File: src/rtl/flood_board_gen.sv
// flood_board_gen: fills a SIZE x SIZE Flood-It board with LFSR colours, one RAM write per cell.
// Revision 1.0 - initial release.
`default_nettype none

module flood_board_gen #(
  parameter int          MAX_SIZE     = 26,
  parameter int          MAX_COLORS   = 8,
  parameter int          ADDR_W       = 10,
  parameter int          RETRY_MAX    = 15,
  parameter logic [15:0] DEFAULT_SEED = 16'hDAD7,
  localparam int         COLOR_W      = $clog2(MAX_COLORS)
) (
  input  logic               CLOCK,
  input  logic               RESET,
  input  logic               START,
  input  logic [15:0]        SEED,
  input  logic [4:0]         SIZE,
  input  logic [3:0]         COLOR_NUM,
  input  logic               NO_REPEAT,
  output logic               WE,
  output logic [ADDR_W-1:0]  ADDR,
  output logic [COLOR_W-1:0] DATA,
  output logic               BUSY,
  output logic               READY
);

  localparam int CNT_W = COLOR_W + 1;
  localparam int RTY_W = $clog2(RETRY_MAX + 1);

  localparam logic [1:0] S_IDLE  = 2'd0;
  localparam logic [1:0] S_STEP  = 2'd1;
  localparam logic [1:0] S_WRITE = 2'd2;
  localparam logic [1:0] S_DONE  = 2'd3;

  logic [1:0]         state, state_nxt;
  logic [15:0]        lfsr;
  logic [4:0]         row, col, size_q;
  logic [CNT_W-1:0]   ncol_q;
  logic               norep_q;
  logic [RTY_W-1:0]   retry;
  logic [COLOR_W-1:0] left, data_q;
  logic               left_valid;

  logic [COLOR_W-1:0] cand;
  logic               cand_ok;
  logic [RTY_W-1:0]   retry_inc;
  logic               retry_done;
  logic [CNT_W-1:0]   left_inc;
  logic [COLOR_W-1:0] fallback;
  logic               last_col, last_cell;
  logic [4:0]         size_in;
  logic [CNT_W-1:0]   ncol_in;
  logic               lfsr_fb;

  assign lfsr_fb    = lfsr[15] ^ lfsr[13] ^ lfsr[12] ^ lfsr[10];
  assign cand       = lfsr[COLOR_W-1:0];
  assign cand_ok    = ({1'b0, cand} < ncol_q) && !(norep_q && left_valid && (cand == left));
  assign retry_inc  = retry + RTY_W'(1);
  assign retry_done = (retry_inc == RTY_W'(RETRY_MAX));
  assign left_inc   = {1'b0, left} + CNT_W'(1);
  // Fallback steps past the left colour so NO_REPEAT still holds after exhausting retries.
  assign fallback   = (!left_valid || (left_inc == ncol_q)) ? '0 : left_inc[COLOR_W-1:0];
  assign last_col   = (col == size_q - 5'd1);
  assign last_cell  = last_col && (row == size_q - 5'd1);

  assign size_in = (SIZE < 5'd2)          ? 5'd2 :
                   (SIZE > 5'(MAX_SIZE))  ? 5'(MAX_SIZE) : SIZE;
  assign ncol_in = (COLOR_NUM < 4'd2)                ? CNT_W'(2) :
                   (32'(COLOR_NUM) > 32'(MAX_COLORS)) ? CNT_W'(MAX_COLORS) : CNT_W'(COLOR_NUM);

  always_ff @(posedge CLOCK) begin
    if (RESET) state <= S_IDLE;
    else       state <= state_nxt;
  end

  always_comb begin
    state_nxt = state;
    case (state)
      S_IDLE:  if (START) state_nxt = S_STEP;
      S_STEP:  if (cand_ok || retry_done) state_nxt = S_WRITE;
      S_WRITE: state_nxt = last_cell ? S_DONE : S_STEP;
      S_DONE:  if (!START) state_nxt = S_IDLE;
    endcase
  end

  always_ff @(posedge CLOCK) begin
    if (RESET) begin
      lfsr       <= DEFAULT_SEED;
      row        <= '0;
      col        <= '0;
      retry      <= '0;
      left       <= '0;
      left_valid <= 1'b0;
      data_q     <= '0;
      size_q     <= 5'd2;
      ncol_q     <= CNT_W'(2);
      norep_q    <= 1'b0;
    end else begin
      case (state)
        S_IDLE: if (START) begin
          lfsr       <= (SEED == 16'd0) ? DEFAULT_SEED : SEED;
          row        <= '0;
          col        <= '0;
          retry      <= '0;
          left_valid <= 1'b0;
          size_q     <= size_in;
          ncol_q     <= ncol_in;
          norep_q    <= NO_REPEAT;
        end
        S_STEP: begin
          lfsr <= {lfsr[14:0], lfsr_fb};
          if (cand_ok) begin
            data_q <= cand;
          end else begin
            retry <= retry_inc;
            if (retry_done) data_q <= fallback;
          end
        end
        S_WRITE: begin
          left  <= data_q;
          retry <= '0;
          // Each row starts without a left neighbour.
          if (last_col) begin
            col        <= '0;
            row        <= row + 5'd1;
            left_valid <= 1'b0;
          end else begin
            col        <= col + 5'd1;
            left_valid <= 1'b1;
          end
        end
        default: ;
      endcase
    end
  end

  always_comb begin
    WE    = (state == S_WRITE);
    BUSY  = (state == S_STEP) || (state == S_WRITE);
    READY = (state == S_DONE);
    ADDR  = ADDR_W'(row) * ADDR_W'(MAX_SIZE) + ADDR_W'(col);
    DATA  = data_q;
  end

endmodule

`default_nettype wire
File: config.mk
export PLATFORM = ihp-sg13g2
export DESIGN_NAME = flood_board_gen
export DESIGN_NICKNAME = d
export VERILOG_FILES = /design/src/rtl/flood_board_gen.sv
export SDC_FILE = /design/constraint.sdc
export NUM_CORES = 1
export LEC_CHECK = 0
export BUFFER_PORTS_ARGS = -buffer_cell sg13g2_buf_4
export CORE_ASPECT_RATIO = 0.8
export CORE_MARGIN = 20
export CORE_UTILIZATION = 50
export DETAILED_ROUTE_END_ITERATION = 6
export PLACE_DENSITY = 0.71
export SYNTH_ARGS = -nofsm -noshare
export SYNTH_HDL_FRONTEND = slang
export SYNTH_SLANG_ARGS = --single-unit
File: constraint.sdc
create_clock -name CLOCK -period 4.96 [get_ports CLOCK]
set_input_delay 0.992 -clock CLOCK [delete_from_list [all_inputs] [get_ports CLOCK]]
set_output_delay 0.992 -clock CLOCK [all_outputs]
set_load 0.02 [all_outputs]
After elaboration in Yosys (flattened, before gate mapping) --
Index checks and enable logic that the tools add are counted.
Operators by class: add/sub/neg operators 6, multipliers 1, div/mod/pow operators 0, $lt $le $gt $ge 5, equality and inequality tests 13, shift operators 0, multiplexer cells 26, bitwise logic cells 3, reductions and logical operators 22
Operators with widths (count):
- $mux 16 | 2
- $pmux 16 s2 | 1
- $mux 5 | 5
- $pmux 5 s2 | 2
- $logic_not 16->1 | 1
- $mux 4 | 4
- $pmux 4 s3 | 1
- $add 10x5->10 | 1
- $add 5x1->5 const B | 2
- $eq 5x5->1 | 2
- $mul 5x4->9 const B | 1
- $mux 3 | 3
- $reduce_and 3->1 | 3
- $mux 2 | 4
- $ne 2x2->1 const B | 4
- $pmux 2 s4 | 1
- $reduce_and 2->1 | 4
- $reduce_bool 2->1 | 3
- $gt 5x5->1 const B | 1
- $lt 5x2->1 const B | 1
- $sub 5x1->5 const B | 1
- $add 3x1->4 const B | 1
- $add 4x1->4 const B | 1
- $eq 2x2->1 const B | 2
- other kinds (16) | 25
Word-level totals: flip-flop bits (word level) 49, latch bits 0, bits in writable memories 0, ROM bits 0, input bits 29, output and inout bits 16, word-level logic and storage cells 87, memories kept 0

Longest topological paths before layout --
Gate-level depths: netlist of run 1.
word-level depth 7, depth in mapped cells 10, gate-level depth less buffers 8

Worst setup path after synthesis of run 1 --
Ideal clock, no wire load.
kind register to output, from register row[1], to output port ADDR[6], arrival time 1.386 ns, required time 3.968 ns, path slack 2.582 ns, cell stages (with the launch flop) 10, cells stage by stage dfrbpq_1 > buf_16 > xnor2_1 > xnor2_1 > nor2_1 > nor3_2 > and2_2 > mux2_1 > mux2_1 > nand3_1
On the way: longest elaborated chain between the ends 2
RTL lines:
- from (decl) | line 37 | logic [4:0] row, col, size_q;
- from (signal assigned) | line 125 | row <= row + 5'd1;
- $mul 5x4->9 | line 141 | ADDR = ADDR_W'(row) * ADDR_W'(MAX_SIZE) + ADDR_W'(col);
- $add 10x5->10 | line 141
- to (decl) | line 21 | output logic [ADDR_W-1:0] ADDR,
Every way passes these cells.

Final worst setup path of run 1 --
from register row[0], to output port ADDR[6]
The elaborated chain is that of the path after synthesis.

==> qor.yml, run 1 <==
status: "completed"
syn_to_final_growth_pct: 14.3
hp-class: "reg -> reg"
finalNetCount: 591
slew-limit-headroom: 0.783
antenna_cells: 0
drv_fanout: 0
synth_seq_area_share: 0.372
initial_core_util: 0.519
fillers: 719
hpwl_um: 9990
rsz0062_at_grt: "false"
grt_max_degree: 9
wl_metal4_um: 353
r2r_cells: 8
synthDistinctLibCells: 36
num_rows: 26
peakVddDrop_uv: 5760
clock_sinks: 49
powerDensity_nw_per_um2: 112
whs_path_depth: 2
wl_metal3_um: 5880
cap_violations: 0
gp_congestion: 0.503
criticalPathCategory: "reg -> out"
endpoint_kind: "primary output"
wl_per_cell_um: 21.8
ys.flop_type: "dfrbpq_1"
numCtsBuffers: 9
tap_cells: 0
ant_nets: 0
overflow: 0
drv_slew: 0
required_ps: 3970
netlist_area_um2: 6460
fmax_ghz: 0.351
holdBufCountCts: 0
root_buffer: "buf_4"
synth_cells: 472
crit_chain: "buf_1 -> xnor2_1 -> nor3_1 -> nor4_2 -> nor3_2 -> and2_2 -> mux2_1 -> mux2_1 -> nand3_1 -> buf_4"
tightest_slew_ps: 544
placedCellCount: 551
final.setup.tns_ps: 0
cts_tree: "built"
vias_per_cell: 5.86
core_um2: 12500
cp_common_cell: "mux2_1"
clock_path_buffers: 2
io_pins: 45
grt_pass1_vias: 3328
drtIter0Drc: 206
clock_skew_ps: 5.73
first_pass_iters: 4
min_period_ps: 2850
hold_violations: 0
track_usage: 0.0718
pre_cts_ws_ps: 2370
cts-resized-gates: 0
metal2_length_um: 6100
cts.clk_slew.worst_paths_ps: 50
wirelength_um: 12300
holdWs_ps: 323
max_stage_delay_ps: 270
vias: 3320
grt_pass1_wl_um: 19900
power_leakage_nw: 346
period_share: 0.574
crit_fanout: 8
clk_latency_ps: 240
cts_post_setup_buffers_inserted: 0
setup_ws_ps: 2110
syn_area_per_cell_um2: 13.7
ys_warn_count: 1
timing.critical_path.slowest_stage_cell: "dfrbpq_1"
setup_viol: 0
remaining_drc_errors: 0
die_height_um: 142
ys_ff_latch: 49
design_power_total_uw: 825
numPortBuffers: 44
start_kind: "flip-flop"
die_x_um: 167
fin_cells: 567
antenna_found_initial: 0
die-area_um2: 23700
drive_gt1_frac: 0.108
crit_arrival_ps: 1850
htree_levels: 3
[placed cells by master, fill, tap and decap left out, types with 3 or more instances in the layout]
| cell | count |
|---|---|
| nand2_1 | 51 |
| or2_1 | 7 |
| nor2_1 | 52 |
| a21o_1 | 6 |
| nor3_1 | 28 |
| nor4_1 | 7 |
| tiehi | 49 |
| a21oi_1 | 50 |
| buf_4 | 53 |
| xor2_1 | 9 |
| o21ai_1 | 48 |
| mux2_1 | 6 |
| xnor2_1 | 29 |
| nand4_1 | 6 |
| and2_1 | 7 |
| nand3b_1 | 3 |
| nor2b_1 | 13 |
| inv_1 | 26 |
| a22oi_1 | 14 |
| nand3_1 | 10 |
| buf_1 | 27 |
| dfrbpq_1 | 49 |
[Yosys cell counts (8+ instances only)]
cell type | instances | area share
xnor2_1 | 29 | 0.065
nor3_1 | 28 | 0.039
a21oi_1 | 50 | 0.070
buf_1 | 23 | 0.026
dfrbpq_1 | 49 | 0.37
xor2_1 | 9 | 0.020
nand3_1 | 10 | 0.014
o21ai_1 | 48 | 0.067
nor2_1 | 52 | 0.058
nand2_1 | 51 | 0.057
buf_2 | 8 | 0.011
a22oi_1 | 14 | 0.024
nor2b_1 | 13 | 0.018
inv_1 | 19 | 0.016
[power breakdown]
| group | total (mW) | switching (mW) | internal, mW |
|---|---|---|---|
| logic | 0.101 | 0.0581 | 0.0424 |
| registers | 0.560 | 0.0118 | 0.549 |
| clock network | 0.164 | 0.0928 | 0.0712 |
| total | 0.825 | 0.163 | 0.662 |
[worst max-delay path, delay by kind of cell, from the launching register on]
| kind | cells | cell delay [ps] |
|---|---|---|
| xor+xnor | 1 | 140 |
| simple gates | 5 | 620 |
| buf+inv | 2 | 300 |
| mux | 2 | 270 |
| flops | 1 | 270 |
[cells by family after synthesis]
logic type,count (synthesis),share of synthesized area
buffers and inverters,61,0.0846
AO/OA/AOI/OAI,119,0.175
other,1,0.00112
multiplexers,7,0.0199
AND/OR/NAND/NOR,197,0.262
flip-flops,49,0.372
XOR/XNOR,38,0.0854
[state kept, by name, indices dropped and copies added (netlist names)]
register	count
retry	4
size_q	5
DATA	3
left	3
col	5
row	5
lfsr	16
state	2
ncol_q	4
norep_q	1
left_valid	1
[area by class of cell]
| cell class | count | area (µm²) | share of cell area |
|---|---|---|---|
| flip-flops and latches | 49 | 2400 | 0.325 |
| multi-input cells | 361 | 3510 | 0.475 |
| tie cells | 49 | 356 | 0.0482 |
| inverters | 21 | 118 | 0.0160 |
| clock buffers | 9 | 131 | 0.0177 |
| repair buffers | 71 | 835 | 0.113 |
| clock inverters | 7 | 38.1 | 0.00516 |
[worst paths after layout]
path,endpoint,start,slack (ps)
hold / removal,left[2],DATA[2],320
hold reg to reg,left[2],DATA[2],320
setup reg to reg,row[4],size_q[1],3100
setup / recovery,ADDR[6],row[0],2110
[metrics by stage]
step / cell area [µm²] / utilization
after floorplan: 6810 / -
after global placement: 7210 / 0.579
after detailed placement: 7210 / 0.579
after CTS: 7380 / 0.593
after global routing: 7380 / 0.593
final: 7380 / 0.593
[per-layer routing]
| layer | vias up | share of wire | track usage |
|---|---|---|---|
| Metal4 | 2 | 0.029 | 0 |
| Metal5 | - | 0.00041 | 0 |
| Metal2 | 1476 | 0.49 | 0.171 |
| Metal3 | 68 | 0.48 | 0.122 |
| Metal1 | 1774 | - | - |
Note: power is estimated with default switching activity, not from simulation.
==> run 2, diff against run 1 <==
clock period = 3 ns   (was 4.96 ns; I/O delays follow)
==> qor.yml, run 2 (synthesis gave the netlist of run 1 again) <==
crit_fanout: 8  # unchanged
multi_input_area_um2: 3510  # unchanged
antenna_found_initial: 0  # unchanged
syn_to_final_growth_pct: 14.3  # unchanged
holdBufCountCts: 0  # unchanged
drv_slew: 0  # unchanged
wl_metal4_um: 140  # -60%
core_um2: 12500  # unchanged
io_pins: 45  # unchanged
die_height_um: 142  # unchanged
cts_tree: "built"
ant_nets: 0  # unchanged
remaining_drc_errors: 0  # unchanged
clock_sinks: 49  # unchanged
clk_latency_ps: 240  # about the same
cts_post_setup_buffers_inserted: 0  # unchanged
timing.critical_path.slowest_stage_cell: "dfrbpq_1"
crit_family: "simple AND/OR/NAND/NOR gates"
drtIter0Drc: 157  # -24%
setup_viol: 0  # unchanged
wl_per_cell_um: 22.2  # +1.8%
clock_skew_ps: 8.86  # +3.13 ps
hold_violations: 0  # unchanged
cap_violations: 0  # unchanged
r2r_cells: 8  # unchanged
largest_reg_flops: 16  # unchanged
final_common_cell: "buf_4"
vias: 3304  # -0.48%
min_to: "left[0]"
period_share: 0.818
antenna_cells: 0  # unchanged
status: "completed"
endpoint_kind: "primary output"
power_leakage_nw: 345  # -0.34%
slew-limit-headroom: 0.790  # +0.00658
grt_pass1_vias: 3402  # +2.2%
vias_per_cell: 5.83  # -0.48%
rsz0062_at_grt: "false"
peakVddDrop_uv: 2540  # -56%
required_ps: 2400  # -1570 ps
final.setup.tns_ps: 0  # unchanged
fillers: 721  # +0.28%
tightest_slew_ps: 528  # -16.5 ps
final_cell_mix: "53 x buf_4, 52 x nor2_1, 51 x nand2_1"
finish.utilization: 0.593  # unchanged
powerDensity_nw_per_um2: 186  # +66%
hp-class: "reg -> reg"
wl_metal3_um: 5970  # +1.6%
finalNetCount: 591  # unchanged
die_x_um: 167  # unchanged
cp.buffers_inverters: 2  # unchanged
max_stage_delay_ps: 280  # about the same
initial_core_util: 0.519  # unchanged
regArea_um2: 2400  # unchanged
crit_chain: "buf_1 -> xnor2_1 -> a21oi_1 -> nor4_2 -> nor3_2 -> nor2_1 -> mux2_1 -> mux2_1 -> nand3_1 -> buf_4"
root_buffer: "buf_4"
grt_pass1_wl_um: 20600  # +3.5%
cts-resized-gates: 0  # unchanged
grt_max_degree: 9  # unchanged
first_pass_iters: 4  # unchanged
drive_gt1_frac: 0.108  # unchanged
die-area_um2: 23700  # unchanged
criticalPathCategory: "reg -> out"
htree_levels: 3  # unchanged
gp_congestion: 0.501  # -0.26%
min_period_ps: 2450
clock_path_buffers: 2  # unchanged
tap_cells: 0  # unchanged
num_rows: 26  # unchanged
cts.clk_slew.worst_paths_ps: 50  # about the same
metal2_length_um: 6460  # +5.8%
whs_path_depth: 2  # unchanged
fmax_ghz: 0.408
overflow: 0  # unchanged
largest_register: "lfsr"
start_kind: "flip-flop"
wirelength_um: 12600  # +1.8%
hpwl_um: 10100  # +0.94%
regToRegSetupSlack_ps: 1160  # -1940 ps
r2r-start: "size_q[1]"
track_usage: 0.0738  # +0.00201
hp-start: "DATA[0]"
numCtsBuffers: 9  # unchanged
numPortBuffers: 44  # unchanged
drv_fanout: 0  # unchanged
crit_arrival_ps: 1850  # about the same
cp_common_cell: "mux2_1"
rr_endpoint: "row[4]"
## run 2: worst min-delay path: stages (launching register included)
cell and delay (ps):
dfrbpq_1 190, nand2_1 40, a21oi_1 50
## run 2: layer usage
layer | part of all wire | up-vias | global-route usage
Metal5 | 0 | - | 0
Metal4 | 0.011 | 0 | 0
Metal3 | 0.48 | 39 | 0.125
Metal2 | 0.51 | 1496 | 0.177
Metal1 | - | 1769 | -
## run 2: final cells by class
type	instances	share of cell area
clock buffer	9	0.0177
sequential	49	0.325
clock inverter	7	0.00516
inverter	21	0.0160
tie	49	0.0482
multi-input combinational	361	0.475
timing repair buffer	71	0.113
## run 2: worst max path at each step
| stage | depth (start not counted) | end | from |
|---|---|---|---|
| 2_1_floorplan | 9 | ADDR[6] | row[1] |
| 3_3_place_gp | 9 | ADDR[6] | row[3] |
| 3_5_place_dp | 10 | ADDR[6] | row[0] |
| 4_1_cts | 10 | ADDR[6] | row[0] |
| 5_1_grt | 10 | ADDR[6] | row[0] |
| 6_report | 10 | ADDR[6] | row[0] |
## run 2: per-stage QoR
step	hold slack (ps)	setup slack, ps	cell area (µm²)	total power [mW]	instances
6_report	322	547	7380	1.37	567
4_1_cts	327	535	7380	1.38	567
5_1_grt	349	413	7380	1.43	567
3_3_place_gp	296	855	7210	1.10	551
3_5_place_dp	313	820	7210	1.10	551
2_1_floorplan	278	1010	6810	1.04	520
## run 2: where the power goes
| part | internal (mW) | switching, mW |
|---|---|---|
| Sequential | 0.907 | 0.0214 |
| Clock | 0.118 | 0.157 |
| Combinational | 0.0700 | 0.0963 |
| Total | 1.09 | 0.275 |
==> run 3, diff against run 2 <==
PLACE_DENSITY = 0.73   (was 0.71)
clock period = 2.2 ns   (was 3 ns; I/O delays follow)
==> qor.yml, run 3 (synthesis gave the netlist of run 1 again) <==
cap_violations: 0  # unchanged
syn_to_final_growth_pct: 16.2
drv_fanout: 0  # unchanged
crit_arrival_ps: 1620  # -230 ps
tap_cells: 0  # unchanged
largest_register: "lfsr"
initial_core_util: 0.519  # unchanged
setup_viol: 0  # unchanged
final_common_cell: "buf_4"
holdWs_ps: 321  # -1.43 ps
io_pins: 45  # unchanged
clock_skew_ps: 5.79  # -3.07 ps
pre_cts_ws_ps: 327  # -492 ps
numPortBuffers: 44  # unchanged
cp_common_cell: "mux2_1"
grt_max_degree: 9  # unchanged
die_height_um: 142  # unchanged
cts_tree: "built"
largest_reg_flops: 16  # unchanged
clk_latency_ps: 240  # about the same
status: "completed"
grt_pass1_vias: 3435  # +0.97%
wirelength_um: 12600  # +0.45%
slew-limit-headroom: 0.819  # +0.0298
track_usage: 0.0730  # -0.000753
antenna_found_initial: 0  # unchanged
fin_cells: 580  # +2.3%
drv_slew: 0  # unchanged
required_ps: 1760  # -640 ps
htree_levels: 3  # unchanged
power_leakage_nw: 335  # -2.7%
crit_chain: "xnor2_1 -> a21oi_1 -> nor4_2 -> nor3_2 -> nor2_1 -> mux2_1 -> mux2_1 -> nand3_1 -> buf_4"
min_period_ps: 2060
clock_path_buffers: 2  # unchanged
num_rows: 26  # unchanged
grt_pass1_wl_um: 20200  # -2.1%
holdBufCountCts: 0  # unchanged
vias_per_cell: 5.79  # -0.61%
placedCellCount: 558  # +1.3%
vias: 3359  # +1.7%
hp-class: "reg -> reg"
max_stage_delay_ps: 240  # -40 ps
fillers: 719  # -0.28%
core_um2: 12500  # unchanged
antenna_cells: 0  # unchanged
root_buffer: "buf_4"
gp_congestion: 0.517  # +3.1%
overflow: 0  # unchanged
hold_violations: 0  # unchanged
setup_ws_ps: 137  # -410 ps
ant_nets: 0  # unchanged
numCtsBuffers: 9  # unchanged
remaining_drc_errors: 0  # unchanged
endpoint_kind: "primary output"
first_pass_iters: 4  # unchanged
peakVddDrop_uv: 3790  # +49%
start_kind: "flip-flop"
period_share: 0.938
crit_fanout: 8  # unchanged
drtIter0Drc: 178  # +13%
final_cell_mix: "53 x buf_4, 52 x nor2_1, 51 x nand2_1"
timing.critical_path.slowest_stage_cell: "dfrbpq_2"
die-area_um2: 23700  # unchanged
powerDensity_nw_per_um2: 248  # +34%
criticalPathCategory: "reg -> out"
fmax_ghz: 0.485
die_x_um: 167  # unchanged
tightest_slew_ps: 453  # -74.6 ps
clock_sinks: 49  # unchanged
hpwl_um: 10000  # -0.40%
cts.clk_slew.worst_paths_ps: 50  # about the same
drive_gt1_frac: 0.121  # +0.0131
wl_per_cell_um: 21.8  # -1.8%
finalNetCount: 604  # +2.2%
## run 3: layout make-up
type,instances,area (µm²),area share
inverter,21,122,0.0162
timing repair buffer,84,934,0.125
clock buffer,9,131,0.0174
multi-input combinational,361,3520,0.469
sequential,49,2400,0.320
tie,49,356,0.0474
clock inverter,7,38.1,0.00508
## run 3: path summary, 6_finish.rpt
kind | startpoint | to | slack [ps] | cells after the start
setup / recovery | row[0] | ADDR[6] | 140 | 9
hold reg to reg | DATA[2] | left[2] | 320 | 2
setup reg to reg | size_q[1] | row[2] | 560 | 8
hold / removal | DATA[2] | left[2] | 320 | 2
## run 3: where the power goes
| part | switching, mW | internal, mW | total, mW |
|---|---|---|---|
| registers | 0.0294 | 1.24 | 1.27 |
| logic | 0.129 | 0.0958 | 0.225 |
| clock network | 0.211 | 0.160 | 0.371 |
| total | 0.369 | 1.49 | 1.86 |
## run 3: metal layers
metal   GRT usage  wire, µm  part of all wire  up-vias
Metal1          -         -                 -     1800
Metal2      0.170      6200              0.49     1490
Metal3      0.128      6120              0.48       69
Metal4          0       312             0.025        0
Metal5          0         0                 0        -
## run 3: critical path, delay by kind of cell (launching register included)
family | cells | cell delay (ps)
AOI/OAI and AO/OA | 1 | 150
xor gates and xnor gates | 1 | 170
buffers and inverters | 1 | 100
DFF | 1 | 240
muxes | 2 | 300
and+or+nand+nor | 4 | 420
## run 3: timing repair
action / CTS / global route
gates resized for setup: 0 / 7
setup buffers: 0 / 6
endpoints found under the setup margin: 0 / 4
## run 3: stage by stage
step,setup TNS [ps],power (mW),cell area [µm²],utilization
6_report,0,1.86,7500,0.603
2_1_floorplan,0,1.42,6810,-
3_3_place_gp,0,1.50,7270,0.584
5_1_grt,-5.93,1.94,7500,0.603
3_5_place_dp,0,1.51,7270,0.584
4_1_cts,0,1.87,7440,0.597
